$ cat src/rtl/instr_pkg.sv
// Instruction format shared by the arbiter and the per-core instruction queues.
package instr_pkg;

    localparam int unsigned INSTR_W      = 32;

    localparam int unsigned FORCE_BIT    = 27;
    localparam int unsigned CORE_SEL_BIT = 26;
    localparam int unsigned SRC_TAG_BIT  = 23;
    localparam int unsigned DST_TAG_BIT  = 22;

    localparam int unsigned DST_ADDR_MSB = 21;
    localparam int unsigned DST_ADDR_LSB = 11;
    localparam int unsigned SRC_ADDR_MSB = 10;
    localparam int unsigned SRC_ADDR_LSB = 0;

    typedef logic [INSTR_W-1:0] instr_t;

endpackage

$ cat src/rtl/core_instr_fifo_if.sv
// Valid/ready write (arbiter) and read (core fetch) channels of the instruction queue.
interface core_instr_fifo_if #(
    parameter int unsigned DATA_W = instr_pkg::INSTR_W
);
    logic              wr_valid;
    logic [DATA_W-1:0] wr_data;
    logic              wr_ready;
    logic              rd_valid;
    logic [DATA_W-1:0] rd_data;
    logic              rd_ready;

    modport master (
        output wr_valid, wr_data, rd_ready,
        input  wr_ready, rd_valid, rd_data
    );

    modport slave (
        input  wr_valid, wr_data, rd_ready,
        output wr_ready, rd_valid, rd_data
    );
endinterface

$ cat src/rtl/core_instr_fifo_storage.sv
// Register-file storage: one synchronous write port, one asynchronous read port, no reset.
module fifo_storage #(
    parameter  int unsigned DATA_W = 32,
    parameter  int unsigned DEPTH  = 8,
    localparam int unsigned ADDR_W = $clog2(DEPTH)
) (
    input  logic              clk,
    input  logic              we,
    input  logic [ADDR_W-1:0] waddr,
    input  logic [DATA_W-1:0] wdata,
    input  logic [ADDR_W-1:0] raddr,
    output logic [DATA_W-1:0] rdata
);
    logic [DATA_W-1:0] mem_q [DEPTH];

    always_ff @(posedge clk) begin
        if (we) begin
            mem_q[waddr] <= wdata;
        end
    end

    assign rdata = mem_q[raddr];
endmodule

$ cat src/rtl/core_instr_fifo.sv
// Per-core first-word-fall-through instruction queue with occupancy and back-pressure status.
module core_instr_fifo
    import instr_pkg::*;
#(
    parameter  int unsigned DATA_W    = INSTR_W,
    parameter  int unsigned DEPTH     = 8,
    parameter  int unsigned AF_THRESH = 6,
    localparam int unsigned ADDR_W    = $clog2(DEPTH),
    localparam int unsigned CNT_W     = ADDR_W + 1
) (
    input  logic                     clk,
    input  logic                     resetn,
    input  logic                     flush,
    core_instr_fifo_if.slave         bus,
    output logic [CNT_W-1:0]         count,
    output logic                     empty,
    output logic                     full,
    output logic                     almost_full,
    output logic                     overflow,
    output logic [CNT_W-1:0]         high_water
);
    logic [CNT_W-1:0]  wr_ptr_q, wr_ptr_d;
    logic [CNT_W-1:0]  rd_ptr_q, rd_ptr_d;
    logic [CNT_W-1:0]  count_q, count_d;
    logic [CNT_W-1:0]  high_water_q, high_water_d;
    logic              overflow_q, overflow_d;
    logic              push, pop;
    logic [DATA_W-1:0] head_data;

    // Status comes only from registered count, so no input-to-output combinational path.
    assign empty       = (count_q == '0);
    assign full        = (count_q == CNT_W'(DEPTH));
    assign almost_full = (count_q >= CNT_W'(AF_THRESH));

    assign bus.wr_ready = !full;
    assign bus.rd_valid = !empty;
    assign bus.rd_data  = empty ? '0 : head_data;

    assign count      = count_q;
    assign overflow   = overflow_q;
    assign high_water = high_water_q;

    assign push = bus.wr_valid && !full;
    assign pop  = bus.rd_ready && !empty;

    always_comb begin
        wr_ptr_d     = wr_ptr_q;
        rd_ptr_d     = rd_ptr_q;
        count_d      = count_q;
        overflow_d   = overflow_q;
        high_water_d = high_water_q;
        if (flush) begin
            wr_ptr_d     = '0;
            rd_ptr_d     = '0;
            count_d      = '0;
            overflow_d   = 1'b0;
            high_water_d = '0;
        end else begin
            if (push) wr_ptr_d = wr_ptr_q + 1'b1;
            if (pop)  rd_ptr_d = rd_ptr_q + 1'b1;
            case ({push, pop})
                2'b10:   count_d = count_q + 1'b1;
                2'b01:   count_d = count_q - 1'b1;
                default: count_d = count_q;
            endcase
            if (bus.wr_valid && full) overflow_d = 1'b1;
            if (count_d > high_water_q) high_water_d = count_d;
        end
    end

    always_ff @(posedge clk or negedge resetn) begin
        if (!resetn) begin
            wr_ptr_q     <= '0;
            rd_ptr_q     <= '0;
            count_q      <= '0;
            overflow_q   <= 1'b0;
            high_water_q <= '0;
        end else begin
            wr_ptr_q     <= wr_ptr_d;
            rd_ptr_q     <= rd_ptr_d;
            count_q      <= count_d;
            overflow_q   <= overflow_d;
            high_water_q <= high_water_d;
        end
    end

    fifo_storage #(
        .DATA_W (DATA_W),
        .DEPTH  (DEPTH)
    ) u_storage (
        .clk   (clk),
        .we    (push && !flush),
        .waddr (wr_ptr_q[ADDR_W-1:0]),
        .wdata (bus.wr_data),
        .raddr (rd_ptr_q[ADDR_W-1:0]),
        .rdata (head_data)
    );
endmodule

$ cat src/flat_wrapper.sv
// flat-port wrapper written by rule: the top's interface ports become plain ports
module core_instr_fifo_flat import instr_pkg::*;
#(
    parameter  int unsigned DATA_W    = INSTR_W,
    parameter  int unsigned DEPTH     = 8,
    parameter  int unsigned AF_THRESH = 6,
    localparam int unsigned ADDR_W    = $clog2(DEPTH),
    localparam int unsigned CNT_W     = ADDR_W + 1
)
  (clk, resetn, flush, count, empty, full, almost_full, overflow, high_water, bus_wr_valid, bus_wr_data, bus_rd_ready, bus_wr_ready, bus_rd_valid, bus_rd_data);
  core_instr_fifo_if #(.DATA_W(DATA_W)) bus_i ();
  input  logic clk;
  input  logic resetn;
  input  logic flush;
  output logic [CNT_W-1:0] count;
  output logic empty;
  output logic full;
  output logic almost_full;
  output logic overflow;
  output logic [CNT_W-1:0] high_water;
  input wire logic [$bits(bus_i.wr_valid)-1:0] bus_wr_valid;
  input wire logic [$bits(bus_i.wr_data)-1:0] bus_wr_data;
  input wire logic [$bits(bus_i.rd_ready)-1:0] bus_rd_ready;
  output wire logic [$bits(bus_i.wr_ready)-1:0] bus_wr_ready;
  output wire logic [$bits(bus_i.rd_valid)-1:0] bus_rd_valid;
  output wire logic [$bits(bus_i.rd_data)-1:0] bus_rd_data;
  assign bus_i.wr_valid = bus_wr_valid;
  assign bus_i.wr_data = bus_wr_data;
  assign bus_i.rd_ready = bus_rd_ready;
  assign bus_wr_ready = bus_i.wr_ready;
  assign bus_rd_valid = bus_i.rd_valid;
  assign bus_rd_data = bus_i.rd_data;
  core_instr_fifo #(.DATA_W(DATA_W), .DEPTH(DEPTH), .AF_THRESH(AF_THRESH)) u_core (.clk(clk), .resetn(resetn), .flush(flush), .bus(bus_i), .count(count), .empty(empty), .full(full), .almost_full(almost_full), .overflow(overflow), .high_water(high_water));
endmodule
$ cat config.mk
export PLATFORM = ihp-sg13g2
export DESIGN_NAME = core_instr_fifo_flat
export DESIGN_NICKNAME = d
export VERILOG_FILES = /design/src/rtl/instr_pkg.sv /design/src/rtl/core_instr_fifo_if.sv /design/src/rtl/core_instr_fifo_storage.sv /design/src/rtl/core_instr_fifo.sv /design/src/flat_wrapper.sv
export SDC_FILE = /design/constraint.sdc
export NUM_CORES = 1
export LEC_CHECK = 0
export ABC_AREA = 1
export BUFFER_PORTS_ARGS = -buffer_cell sg13g2_buf_4
export CAP_MARGIN = 25
export CORE_MARGIN = 22
export CORE_UTILIZATION = 25
export CTS_BUF_LIST = sg13g2_buf_4 sg13g2_buf_8
export DETAILED_ROUTE_END_ITERATION = 16
export PLACE_DENSITY = 0.43
export SLEW_MARGIN = 20
export SYNTH_ARGS = -nofsm -noshare
export SYNTH_HDL_FRONTEND = slang
export SYNTH_SLANG_ARGS = --single-unit
$ cat constraint.sdc
create_clock -name clk -period 1.31 [get_ports clk]
set_clock_uncertainty 0.15 [all_clocks]
set_input_delay 0.262 -clock clk [delete_from_list [all_inputs] [get_ports clk]]
set_output_delay 0.262 -clock clk [all_outputs]
set_load 0.02 [all_outputs]
* Yosys cells after proc, flatten, opt, wreduce, memory -nomap -nowiden
Memory sizes are Yosys's and may differ from the RTL's.
Cells that the tools add are included.
** Word-level totals
- Flip-flop bits (word level) :: 17
- Bits in writable memories :: 256
- Input bits :: 37
- Logic and storage cells :: 41
- Memories kept :: 1
** Memory list
- u_core.u_storage.mem_q :: depth 8, width 32, read ports 1, clocked after Yosys merged registers in 0, write ports 1, RTL line core_instr_fifo_storage.sv:14 : logic [DATA_W-1:0] mem_q [DEPTH];
** Cells by class
- Add/subtract/negate cells :: 4
- Order comparisons :: 2
- Equal/unequal tests :: 3
- Multiplexer cells :: 14
- Reduce and logical (&&, ||, !) cells :: 12
** Operators by type and width (count)
- 32-bit two-way mux :: 1
- 4-bit two-way mux :: 8
- 4-bit by 1-bit adder with 4-bit output, second input constant :: 3
- 4-bit one-hot mux with 2 select lines :: 1
- 2-bit nonzero test :: 4
- 4-bit equality test, second input constant :: 1
- 4-bit by 3-bit greater-or-equal comparator with 1-bit output, second input constant :: 1
- 4-bit > comparator :: 1
- 1-bit logical AND :: 4
- 4-bit logical NOT :: 1
- 1-bit two-way mux :: 4
- 4-bit by 1-bit subtractor with 4-bit output, second input constant :: 1
- 1-bit logical NOT :: 3
- 2-bit by 1-bit equality test with 1-bit output, second input constant :: 1
- 2-bit equality test, second input constant :: 1

* Depth between registers and ports, before layout
Gate-level depths: netlist (run 1).
- Depth after elaboration :: 9
- Depth in mapped cells :: 16

* Modules after synthesis
A second synthesis (run 1) with hierarchy kept.
** Unflattened totals
- Cells, all modules :: 1808
- Area, all modules :: 26983.8 um^2
** Modules (own cells, without submodules)
- fifo_storage :: times used 1, cells an instance 1660, area an instance 25129.4 um^2, sequential area each 12541.1 um^2
- core_instr_fifo :: times used 1, cells an instance 148, area an instance 1854.3 um^2, sequential area each 734.8 um^2

* Worst setup path after synthesis (run 1)
No wires, ideal clock.
- Path type :: register to register
- From :: register u_core.count_q[0], in the netlist u_core.count[0]
- To :: register u_core.high_water_q[1], in the netlist u_core.high_water[1]
- Arrival :: 1336 ps
- Required time :: 1042 ps
- Slack :: -295 ps
- Stages on the path, launching flop included :: 15
- Path buffers :: 0
- Period minus slack after synthesis :: 1605 ps
- Path through :: dfrbpq_1 nor2_2 nand2_2 nand2_2 nand3_1 inv_2 a21oi_2 nor2_2 nor2_2 xnor2_1 nor2_2 nor2_2 nand2_2 nand2_2 nand2_2
** On the way
- Cells in the longest elaborated chain, start to end :: 8
** Ends and longest elaborated chain
- start: declaration :: RTL line core_instr_fifo.sv:24 : logic [CNT_W-1:0] count_q, count_d;
- start signal: assignment :: RTL line core_instr_fifo.sv:81 : count_q <= count_d;
- 4-bit equality test (*) :: RTL line core_instr_fifo.sv:32 : assign full = (count_q == CNT_W'(DEPTH));
- 1-bit logical NOT (*)
- named net bus_wr_ready :: RTL line flat_wrapper.sv:24 : output wire logic [$bits(bus_i.wr_ready)-1:0] bus_wr_ready;
- 1-bit logical AND (*) :: RTL line core_instr_fifo.sv:43 : assign push = bus.wr_valid && !full;
- 2-bit by 1-bit equality test with 1-bit output or 2-bit equality test (tied branches) :: RTL line core_instr_fifo.sv:61 : case ({push, pop})
- 4-bit one-hot mux with 2 select lines (*) :: RTL line core_instr_fifo.sv:61
- 4-bit two-way mux (*) :: RTL line core_instr_fifo.sv:52 : if (flush) begin
- 4-bit > comparator or 4-bit two-way mux (tied branches) :: RTL line core_instr_fifo.sv:67 : if (count_d > high_water_q) high_water_d = count_d;
- 2-bit nonzero test (no line) or 4-bit two-way mux (tied branches)
- end signal: assignment :: RTL line core_instr_fifo.sv:83 : high_water_q <= high_water_d;
- end: declaration :: RTL line core_instr_fifo.sv:25 : logic [CNT_W-1:0] high_water_q, high_water_d;
The timed path passes the listed nets; every way through them passes the cells marked *. The select of a mux whose other input is x is not followed.
A chain may end at the register's enable or synchronous reset.

* Final worst setup path (run 1)
- From :: register u_core.rd_ptr_q[0]
- To :: output port bus_rd_data[29]
** On the way
- Cells in the longest elaborated chain, start to end :: 2
** Ends and longest elaborated chain
- start: declaration :: RTL line core_instr_fifo.sv:23 : logic [CNT_W-1:0] rd_ptr_q, rd_ptr_d;
- start signal: assignment :: RTL line core_instr_fifo.sv:80 : rd_ptr_q <= rd_ptr_d;
- memory 8 x 32 bit
- 32-bit two-way mux :: RTL line core_instr_fifo.sv:37 : assign bus.rd_data = empty ? '0 : head_data;
- end: declaration :: RTL line flat_wrapper.sv:26 : output wire logic [$bits(bus_i.rd_data)-1:0] bus_rd_data;
Every way passes these cells.

==> key figures, run 1 <==
CTS
  • CTS H-tree depth: 3
  • Clock Tree Root: buf_8
  • Clock Path Buffers: 3
  • Clock transition at the registers of the reported paths: roughly 0.040 ns
  • Clk sink count: 271
  • CTS tree: done
  • Worst skew pair latency: 0.31 ns
  • CTS Buf Count: 44

Critical path
  • Crit-path cells: buf_8 > nor2_2 > buf_8 > buf_16 > buf_16 > a22oi_1 > nand3_1 > and3_1 > buf_8
  • Crit path DAT: 1.33 ns
  • Flop2flop setup slack: -0.31 ns
  • CP required: roughly 0.90 ns
  • Most frequent CP cell: buf_8
  • Worst-path fanout max: 7
  • Setup crit start: u_core.rd_ptr_q[0]
  • Crit end category: primary output
  • Critical path's slowest cell: dfrbpq_2
  • Max stage delay on crit path: roughly 0.20 ns
  • Setup crit start kind: flip-flop
  • Critical R2R Launch: u_core.count[3]
  • Crit path kind: reg -> out

Floorplan
  • Die width: between 300 and 400 um
  • Core Box Area: 0.0904 mm2
  • Starting Density: around a quarter
  • DIE AREA: 0.120 mm2
  • I/O pin cnt: 83
  • Die height: between 300 and 400 um
  • Row cnt: between 70 and 80
  • Tapcell Cnt: 0

Timing
  • Fin crit share: 133%
  • Final setup viols: ~300
  • Slew Limit Headroom: roughly 90%
  • Min Hold Slack: between 0.05 and 0.06 ns
  • Final min period: about 1.7 ns
  • Max Slew Vio Count: 0
  • Max-fanout violation count: 0
  • Final hold vios: 0
  • Max Clock Freq: roughly 570 MHz
  • Final WS setup: -0.430 ns
  • Worst Tran Pin Value: 0.251 ns
  • RSZ-0062 raised after global routing: yes

Place
  • DP HPWL: around 40 mm
  • GPL Wtd Cong: 0.494
  • PortBufs: 82
  • Pre-CTS setup slack: -0.530 ns
  • Inst Count DP: between 1500 and 2000
  • DP Area: slightly below 0.03 mm2

Finish
  • Fin util: 38.8%
  • Register area: 0.0133 mm2
  • N_diodes: 0
  • Multi-input gate area: 0.00891 mm2
  • Post-route cell area: roughly 0.035 mm2
  • NumNets Final: around 2000
  • Layout area overhead: 52.7%
  • Non-filler cells, final: 2003
  • Filler cell count: 5623
  • Share of cells above drive strength 1: ~26%

Global route
  • Largest net degree at the start of global routing: 9
  • Overflow after GRT: 0
  • First-pass GRT wire length: around 83 mm
  • GRT Util Overall: under 10%
  • Antenna violations before repair: 0
  • Vias in the first global route: between 10000 and 15000

Drt
  • Drt pass-1 iters: 4
  • Vias per Instance: approximately 5.5
  • Detailed Route Iter0 Violations: 339
  • Drt drc: 0
  • Detailed Route WL: 55.1 mm
  • Post-route ant nets: 0
  • DR vias: around 11000
  • Metal2 WL: approximately 30 mm
  • Routed wl Metal4: around 170 um
  • DR WL Metal3: around 25 mm
  • Per-cell routed wire length: around 28 um

Yosys
  • Compound-Gate Fraction of Synth Area: between 10% and 20%
  • Yosys cell types: 26
  • Post-synth top cells: 285 x nand2_1, 271 x dfrbpq_1, 259 x o21ai_1, 143 x nand3_1, 128 x nand2b_1
  • Cell taking the most area after synthesis: dfrbpq_1
  • Mux share of post-synthesis cell area: 0%
  • Most common cell in the netlist: nand2_1
  • Top-area cell type share of the netlist area: 57.8%
  • Simple-gate portion of the synthesized area: roughly a quarter
  • Syn Std Cell Area: between 0.02 and 0.025 mm2
  • Post-synth top flop: dfrbpq_1
  • Syn avg cell area: around 16 um2
  • Largest family of logic cells by synthesized area: simple AND/OR/NAND/NOR gates
  • Post-synthesis sequential area ratio: between 50% and 60%
  • Register bit count reported by yosys: ~270
  • Synthesized-area fraction occupied by xor and xnor cells: less than 1%
  • Yosys Warn Count: 1
  • Largest cells by area after synthesis: dfrbpq_1 58%, o21ai_1 10%, nand2_1 9.0%
  • Cells after synthesis: 1403

Pwr
  • Leakage: between 3000 and 4000 nW
  • Peak supply drop: around 0.01 V
  • Pwr per Cell Area: 836 mW/mm2

Run
  • Maxcap violations: 0

Worst hold path
  • Hold WC Path Type: in -> reg
  • Worst hold start: flush

Status
  • Status: finished, violations left
  • Failing checks: negative setup slack
final cells by class:
| cell class | count | share of cell area [%] |
|---|---|---|
| sequential | 271 | 37.9 |
| timing repair buffer | 398 | 27.2 |
| multi-input combinational | 979 | 25.4 |
| clock inverter | 2 | 0.0466 |
| clock buffer | 50 | 3.36 |
| inverter | 47 | 0.797 |
| tie | 256 | 5.30 |
cell usage in the layout, fill, tap and decap left out, types with 2 or more instances in the layout:
cell type	synthesis	layout
dfrbpq_1	271	266
o21ai_1	259	259
tiehi	1	256
nand2_1	285	224
buf_8	0	183
nand3_1	143	143
nand2b_1	128	128
buf_16	0	104
nand2_2	19	80
buf_1	95	71
buf_4	3	61
a22oi_1	42	42
inv_1	45	41
buf_2	7	27
a21oi_1	29	21
and3_2	0	18
and3_1	32	14
nor2_2	8	12
nor2_1	16	12
a21oi_2	3	11
dfrbpq_2	0	5
inv_4	0	4
inv_2	2	4
xnor2_1	3	3
and2_1	3	3
nor3_1	4	3
dlygate4sd3_1	0	2
through the flow:
| step | total power [W] | TNS, ns |
|---|---|---|
| final | 0.0293 | -44.29 |
| after global routing | 0.0308 | -78.45 |
| after CTS | 0.0286 | -58.95 |
| after detailed placement | 0.0224 | -76.39 |
| after global placement | 0.0224 | -66.44 |
| after floorplan | 0.0185 | -3.06 |
report_power, final:
part	internal, W	total (W)	switching [W]
Clock	0.00282	0.00513	0.00231
Sequential	0.0138	0.0144	0.000660
Combinational	0.00542	0.00976	0.00434
cells by family (layout without fill, tap and decap cells):
| family | Yosys count | in the layout |
|---|---|---|
| flops | 271 | 271 |
| compound gates | 334 | 334 |
| buf+inv | 152 | 497 |
| xor+xnor | 3 | 3 |
| other cells | 1 | 256 |
| simple gates | 642 | 642 |
sequential cells by signal, indices dropped and copies added, names as in the netlist:
register / flops
u_core.count: 4
u_core.high_water: 4
u_core.overflow: 1
u_core.rd_ptr_q: 3
u_core.u_storage.mem_q: 256
u_core.wr_ptr_q: 3
worst paths after layout:
| kind | cells past startpoint | end |
|---|---|---|
| min in group asynchronous | 2 | u_core.count[2] |
| max reg2reg | 16 | u_core.high_water[2] |
| max | 9 | bus_rd_data[29] |
| min | 3 | u_core.rd_ptr_q[1] |
| min reg2reg | 2 | u_core.u_storage.mem_q[0][18] |
| max in group asynchronous | 3 | u_core.overflow |
critical path: cells and delay by family, from the launching register on:
kind,cells,cell delay (ns)
AND/OR/NAND/NOR,3,0.28
buffers and inverters,5,0.46
AO/OA/AOI/OAI,1,0.08
flip-flops,1,0.20
timing repair:
| action | in CTS | in global routing |
|---|---|---|
| gates resized for setup | 170 | 286 |
| endpoints found under the setup margin | 301 | 301 |
| pin swaps | 37 | 43 |
| hold buffers | 2 | 0 |
| setup buffers | 25 | 42 |
| endpoints found under the hold margin | 4 | 0 |
routing by layer:
| metal | vias up | share of wire, % | GRT usage, % |
|---|---|---|---|
| Metal1 | 5887 | - | - |
| Metal2 | 4977 | 54 | 13.8 |
| Metal3 | 59 | 45 | 10.1 |
| Metal4 | 0 | 0.31 | 0 |
| Metal5 | - | 0 | 0 |
Power figures use the tool's default switching activity.
==> inputs of run 2 (changes only) <==
Settings changed: CORE_UTILIZATION 25 to 50, PLACE_DENSITY 0.43 to 0.74.
==> key figures, run 2 (synthesis gave the netlist of run 1 again) <==
CTS
  • CTS tree: done
  • Clk sink count: 271
  • # hold bufs at CTS: 0
  • Worst skew pair latency: 0.29 ns
  • Clock Path Buffers: 3
  • CTS Buf Count: 43
  • CTS H-tree depth: 3
  • Clock transition at the registers of the reported paths: around 0.040 ns
  • Clock Tree Root: buf_8

Pwr
  • Pwr per Cell Area: ~860 mW/mm2
  • Power Total: ~0.03 W
  • Leakage: around 1000 nW
  • Peak supply drop: between 0.01 and 0.015 V

Finish
  • Share of cells above drive strength 1: between 20% and 30%
  • Commonest non-fill, non-tap cell in the layout: dfrbpq_1
  • Non-filler cells, final: between 1500 and 2000
  • Register with the most flip-flops: u_core.u_storage.mem_q
  • Commonest non-fill, non-tap cells in the layout: 264 x dfrbpq_1, 259 x o21ai_1, 256 x tiehi, 204 x nand2_1, 166 x buf_8
  • Max reg flops: around 260
  • N_diodes: 0
  • Filler cell count: about 1600
  • Layout area overhead: 51.4%
  • Fin util: 76.7%
  • Post-route cell area: 0.0348 mm2
  • NumNets Final: 2014

Global route
  • Largest net degree at the start of global routing: 9
  • First-pass GRT wire length: between 70 and 80 mm
  • Antenna violations before repair: 0
  • Metal3 Use GR: around 15%
  • Vias in the first global route: about 11000
  • Global routing's busiest layer: Metal2
  • Metal4 Use GR: less than 1%
  • Overflow after GRT: 0
  • Metal2 Use GR: between 20% and 30%
  • GRT Util Overall: about a tenth

Floorplan
  • Starting Density: between 50% and 60%
  • Tapcell Cnt: 0
  • DIE AREA: around 0.067 mm2
  • Row cnt: 56
  • I/O pin cnt: a little over 80
  • Die height: between 200 and 300 um
  • Die width: about 260 um
  • Core Box Area: about 0.045 mm2

Timing
  • Max Clock Freq: 560 MHz
  • Final setup viols: just over 300
  • Fin crit share: 136%
  • Final min period: 1.78 ns
  • Final hold vios: 0
  • RSZ-0062 raised after global routing: yes
  • Worst Tran Pin Value: 0.227 ns
  • Max Slew Vio Count: 0
  • Final WS setup: -0.474 ns
  • Slew Limit Headroom: between 90 and 100%
  • Max-fanout violation count: 0

Drt
  • Drt pass-1 iters: 5
  • DR vias: between 10000 and 15000
  • Routed wl Metal4: approximately 4.5 mm
  • Detailed Route WL: just under 60 mm
  • Drt drc: 0
  • Metal2 WL: between 30 and 40 mm
  • DR WL Metal3: approximately 23 mm
  • Detailed Route Iter0 Violations: a little under 1000
  • Per-cell routed wire length: between 20 and 30 um
  • Post-route ant nets: 0
  • Vias per Instance: 6.21

Place
  • DP Area: ~0.028 mm2
  • Inst Count DP: approximately 1900
  • DP HPWL: around 35 mm
  • GPL Wtd Cong: between 0.4 and 0.5
  • PortBufs: slightly above 80

Critical path
  • Reg2reg path depth: 15
  • RR Endpoint: u_core.high_water[2]
  • Critical R2R Launch: u_core.count[2]
  • Flop2flop setup slack: -0.39 ns
  • CP required: approximately 0.90 ns
  • Crit end category: primary output
  • Max stage delay on crit path: about 0.26 ns
  • CP endpoint: bus_rd_data[0]
  • Crit path DAT: 1.37 ns
  • Setup crit start kind: flip-flop
  • Crit path kind: reg -> out
  • Critical path's slowest cell: dfrbpq_2
  • Crit-path cells: nor2_2 > buf_8 > buf_16 > buf_16 > a22oi_1 > nand3_1 > and3_1 > buf_8
  • Setup crit start: u_core.rd_ptr_q[0]
  • Worst-path fanout max: 6

Run
  • Maxcap violations: 0

Status
  • Status: finished, violations left
  • Failing checks: negative setup slack

Worst hold path
  • Hold WC Path Type: in -> reg
[run 2: cell types whose count changed in the layout (fill, tap and decap cells not counted), sizes merged]
cell | before | now
inv | 49 | 48
dlygate4sd3 | 2 | 0
buf | 446 | 428
[run 2: critical path: cells and delay by family (launching register included)]
family	cells	cell delay, ns
flip-flops	1	0.26
buffers and inverters	4	0.33
AND/OR/NAND/NOR	3	0.34
AO/OA/AOI/OAI	1	0.13
[run 2: repair_timing]
item                       4_1_cts  5_1_grt
pin swaps                       39       62
setup endpoints to repair      297      302
resized for setup              216      280
setup buffers                   32       40
hold endpoints to repair         0        0
[run 2: per-layer routing]
metal | vias to the layer above | share of wire, %
Metal1 | 5856 | -
Metal2 | 5793 | 54
Metal3 | 639 | 39
Metal4 | 12 | 7.5
Metal5 | - | 0.13
[run 2: per-stage QoR]
step           hold WS [ns]  setup slack (ns)  TNS, ns
4_1_cts              0.0134            -0.377   -60.04
3_5_place_dp          0.127            -0.347   -66.75
6_report             0.0333            -0.474   -71.21
5_1_grt              0.0189            -0.559   -94.68
3_3_place_gp          0.123            -0.314   -59.20
2_1_floorplan         0.116            -0.240    -3.06
[run 2: power breakdown]
group / internal (W) / total, W / switching, W
sequential: 0.0138 / 0.0145 / 0.000778
combinational: 0.00579 / 0.0106 / 0.00476
clock: 0.00276 / 0.00496 / 0.00220
total: 0.0223 / 0.0301 / 0.00774
[run 2: area by class of cell]
cell class | instances | area (um2) | area share [%]
Inverter | 47 | 294 | 0.846
Tie cell | 256 | 1860 | 5.35
Sequential cell | 271 | 13300 | 38.2
Timing Repair Buffer | 379 | 9160 | 26.4
Clock buffer | 49 | 1160 | 3.33
Multi-Input combinational cell | 979 | 8990 | 25.9
Clock inverter | 1 | 5.44 | 0.0157
[run 2: worst min path at each step]
| stage | slack (ns) | depth (start not counted) | from | to |
|---|---|---|---|---|
| final | 0.03 | 3 | bus_wr_valid | u_core.overflow |
| after global routing | 0.02 | 1 | resetn | u_core.overflow |
| after CTS | 0.01 | 3 | bus_wr_valid | u_core.overflow |
| after detailed placement | 0.13 | 2 | u_core.u_storage.mem_q[0][2] | u_core.u_storage.mem_q[0][2] |
| after global placement | 0.12 | 2 | u_core.u_storage.mem_q[5][5] | u_core.u_storage.mem_q[5][5] |
| after floorplan | 0.12 | 2 | u_core.u_storage.mem_q[0][0] | u_core.u_storage.mem_q[0][0] |
==> inputs of run 3 (changes only) <==
Settings changed: CTS_BUF_LIST sg13g2_buf_4 sg13g2_buf_8 to sg13g2_buf_8 sg13g2_buf_16.
==> key figures, run 3 (synthesis gave the netlist of run 1 again) <==
Drt
  • Detailed Route WL: approximately 63 mm
  • Drt drc: 0
  • Post-route ant nets: 0
  • Drt pass-1 iters: 5
  • DR vias: between 10000 and 15000
  • Detailed Route Iter0 Violations: around 1100
  • Per-cell routed wire length: 31.6 um
  • Vias per Instance: roughly 6.4

Global route
  • Vias in the first global route: approximately 12000
  • Overflow after GRT: 0
  • Antenna violations before repair: 0
  • Largest net degree at the start of global routing: 9
  • GRT Util Overall: around 11%
  • First-pass GRT wire length: approximately 84 mm

Floorplan
  • DIE AREA: 0.0667 mm2
  • Core Box Area: around 0.045 mm2
  • Row cnt: 56
  • I/O pin cnt: 83
  • Tapcell Cnt: 0
  • Starting Density: about half
  • Die width: around 260 um
  • Die height: roughly 260 um

Timing
  • Slew Limit Headroom: 91.0%
  • Final WS setup: -0.509 ns
  • Final hold vios: 0
  • Final min period: ~1.8 ns
  • Total negative slack: -77.21 ns
  • Max Slew Vio Count: 0
  • Final setup viols: ~300
  • RSZ-0062 raised after global routing: yes
  • Worst Tran Pin Value: around 0.23 ns
  • Min Hold Slack: approximately 0.096 ns
  • Max-fanout violation count: 0
  • Max Clock Freq: roughly 550 MHz
  • Fin crit share: 139%

Finish
  • NumNets Final: approximately 2000
  • Share of cells above drive strength 1: roughly 27%
  • Fin util: between 70% and 80%
  • Post-route cell area: ~0.036 mm2
  • Register with the most flip-flops: u_core.u_storage.mem_q
  • Commonest non-fill, non-tap cells in the layout: 264 x dfrbpq_1, 259 x o21ai_1, 256 x tiehi, 185 x nand2_1
  • Max reg flops: between 200 and 300
  • Commonest non-fill, non-tap cell in the layout: dfrbpq_1
  • Layout area overhead: 55.3%
  • N_diodes: 0

Place
  • PortBufs: 82
  • DP Area: roughly 0.028 mm2
  • DP HPWL: 35.4 mm
  • GPL Wtd Cong: slightly below 0.5

Critical path
  • CP required: between 1 and 1.5 ns
  • Crit path kind: reg -> reg
  • Crit path DAT: approximately 1.9 ns
  • Reg2reg path depth: 16
  • Setup crit start: u_core.count[2]
  • Crit end category: flip-flop
  • Worst-path fanout max: 4
  • Flop2flop setup slack: -0.51 ns
  • RR Endpoint: u_core.high_water[2]
  • Critical R2R Launch: u_core.count[2]
  • Setup crit start kind: flip-flop

Worst hold path
  • Hold path depth: 3
  • Worst hold start: flush
  • WHS Endpoint: u_core.wr_ptr_q[1]
  • Hold WC Path Type: in -> reg

CTS
  • Clock Tree Root: buf_8
  • CTS H-tree depth: 3
  • Clk sink count: 271
  • CTS Buf Count: between 40 and 50
  • Clock Path Buffers: 3
  • Clock transition at the registers of the reported paths: roughly 0.03 ns
  • CTS tree: done
  • Worst skew pair latency: around 0.32 ns

Status
  • Status: finished, violations left
  • Failing checks: negative setup slack

Run
  • Maxcap violations: 0

Pwr
  • Leakage: 1020 nW
  • Peak supply drop: between 0.04 and 0.05 V
  • Pwr per Cell Area: approximately 910 mW/mm2
run 3: changes by cell type in the layout (fill, tap and decap cells not counted), sizes merged:
| cell | before | now |
|---|---|---|
| dlygate4sd3 | 0 | 2 |
run 3: worst max-delay path by stage:
stage,slack (ns),cells past startpoint,to
after global placement,-0.31,10,u_core.u_storage.mem_q[6][9]
final,-0.51,16,u_core.high_water[2]
after CTS,-0.40,9,bus_rd_data[21]
after floorplan,-0.24,14,u_core.high_water[1]
after detailed placement,-0.35,9,u_core.u_storage.mem_q[6][10]
after global routing,-0.57,16,u_core.high_water[2]
run 3: what timing repair did:
| item | in CTS | in global routing |
|---|---|---|
| gates resized for setup | 319 | 187 |
| hold buffers | 1 | 1 |
| setup endpoints to repair | 297 | 302 |
| setup buffers | 47 | 29 |
| pin swaps | 43 | 27 |
| endpoints found under the hold margin | 1 | 4 |
run 3: report_power, final:
group          switching [W]  total [W]  internal [W]
Sequential          0.000833     0.0146        0.0138
Clock                0.00266    0.00758       0.00493
Combinational        0.00486     0.0104       0.00549
run 3: worst max-delay path, cell delays in order, from the launching register on:
cell,delay [ns]
dfrbpq_2,0.20
buf_8,0.08
nor2_2,0.08
buf_2,0.12
a21oi_2,0.11
nand2_2,0.09
nand2_2,0.09
a21oi_2,0.09
nor2_2,0.05
nor2_2,0.06
xnor2_1,0.10
buf_2,0.12
nor2_2,0.04
nor2_2,0.11
nand2_2,0.12
nand2_2,0.05
nand2_2,0.04
run 3: final cells by class:
class                   count  area (um2)
clock buffers              49        2030
repair buffers            381        9120
clock inverters             1        5.44
multi-input cells         979        9060
fillers                  1541        9670
flip-flops and latches    271       13300
tie cells                 256        1860
inverters                  47         299
run 3: layer usage:
metal	track usage [%]	wire length, um
Metal4	0.205	6050
Metal3	15.7	23800
Metal2	28.6	32900
Metal5	0	80
run 3: per-stage QoR:
| step | std cells | setup WS, ns | power, W |
|---|---|---|---|
| after detailed placement | 1872 | -0.347 | 0.0218 |
| after global placement | 1872 | -0.314 | 0.0215 |
| final | 1984 | -0.509 | 0.0326 |
| after global routing | 1984 | -0.569 | 0.0336 |
| after floorplan | 1658 | -0.240 | 0.0185 |
| after CTS | 1969 | -0.399 | 0.0311 |
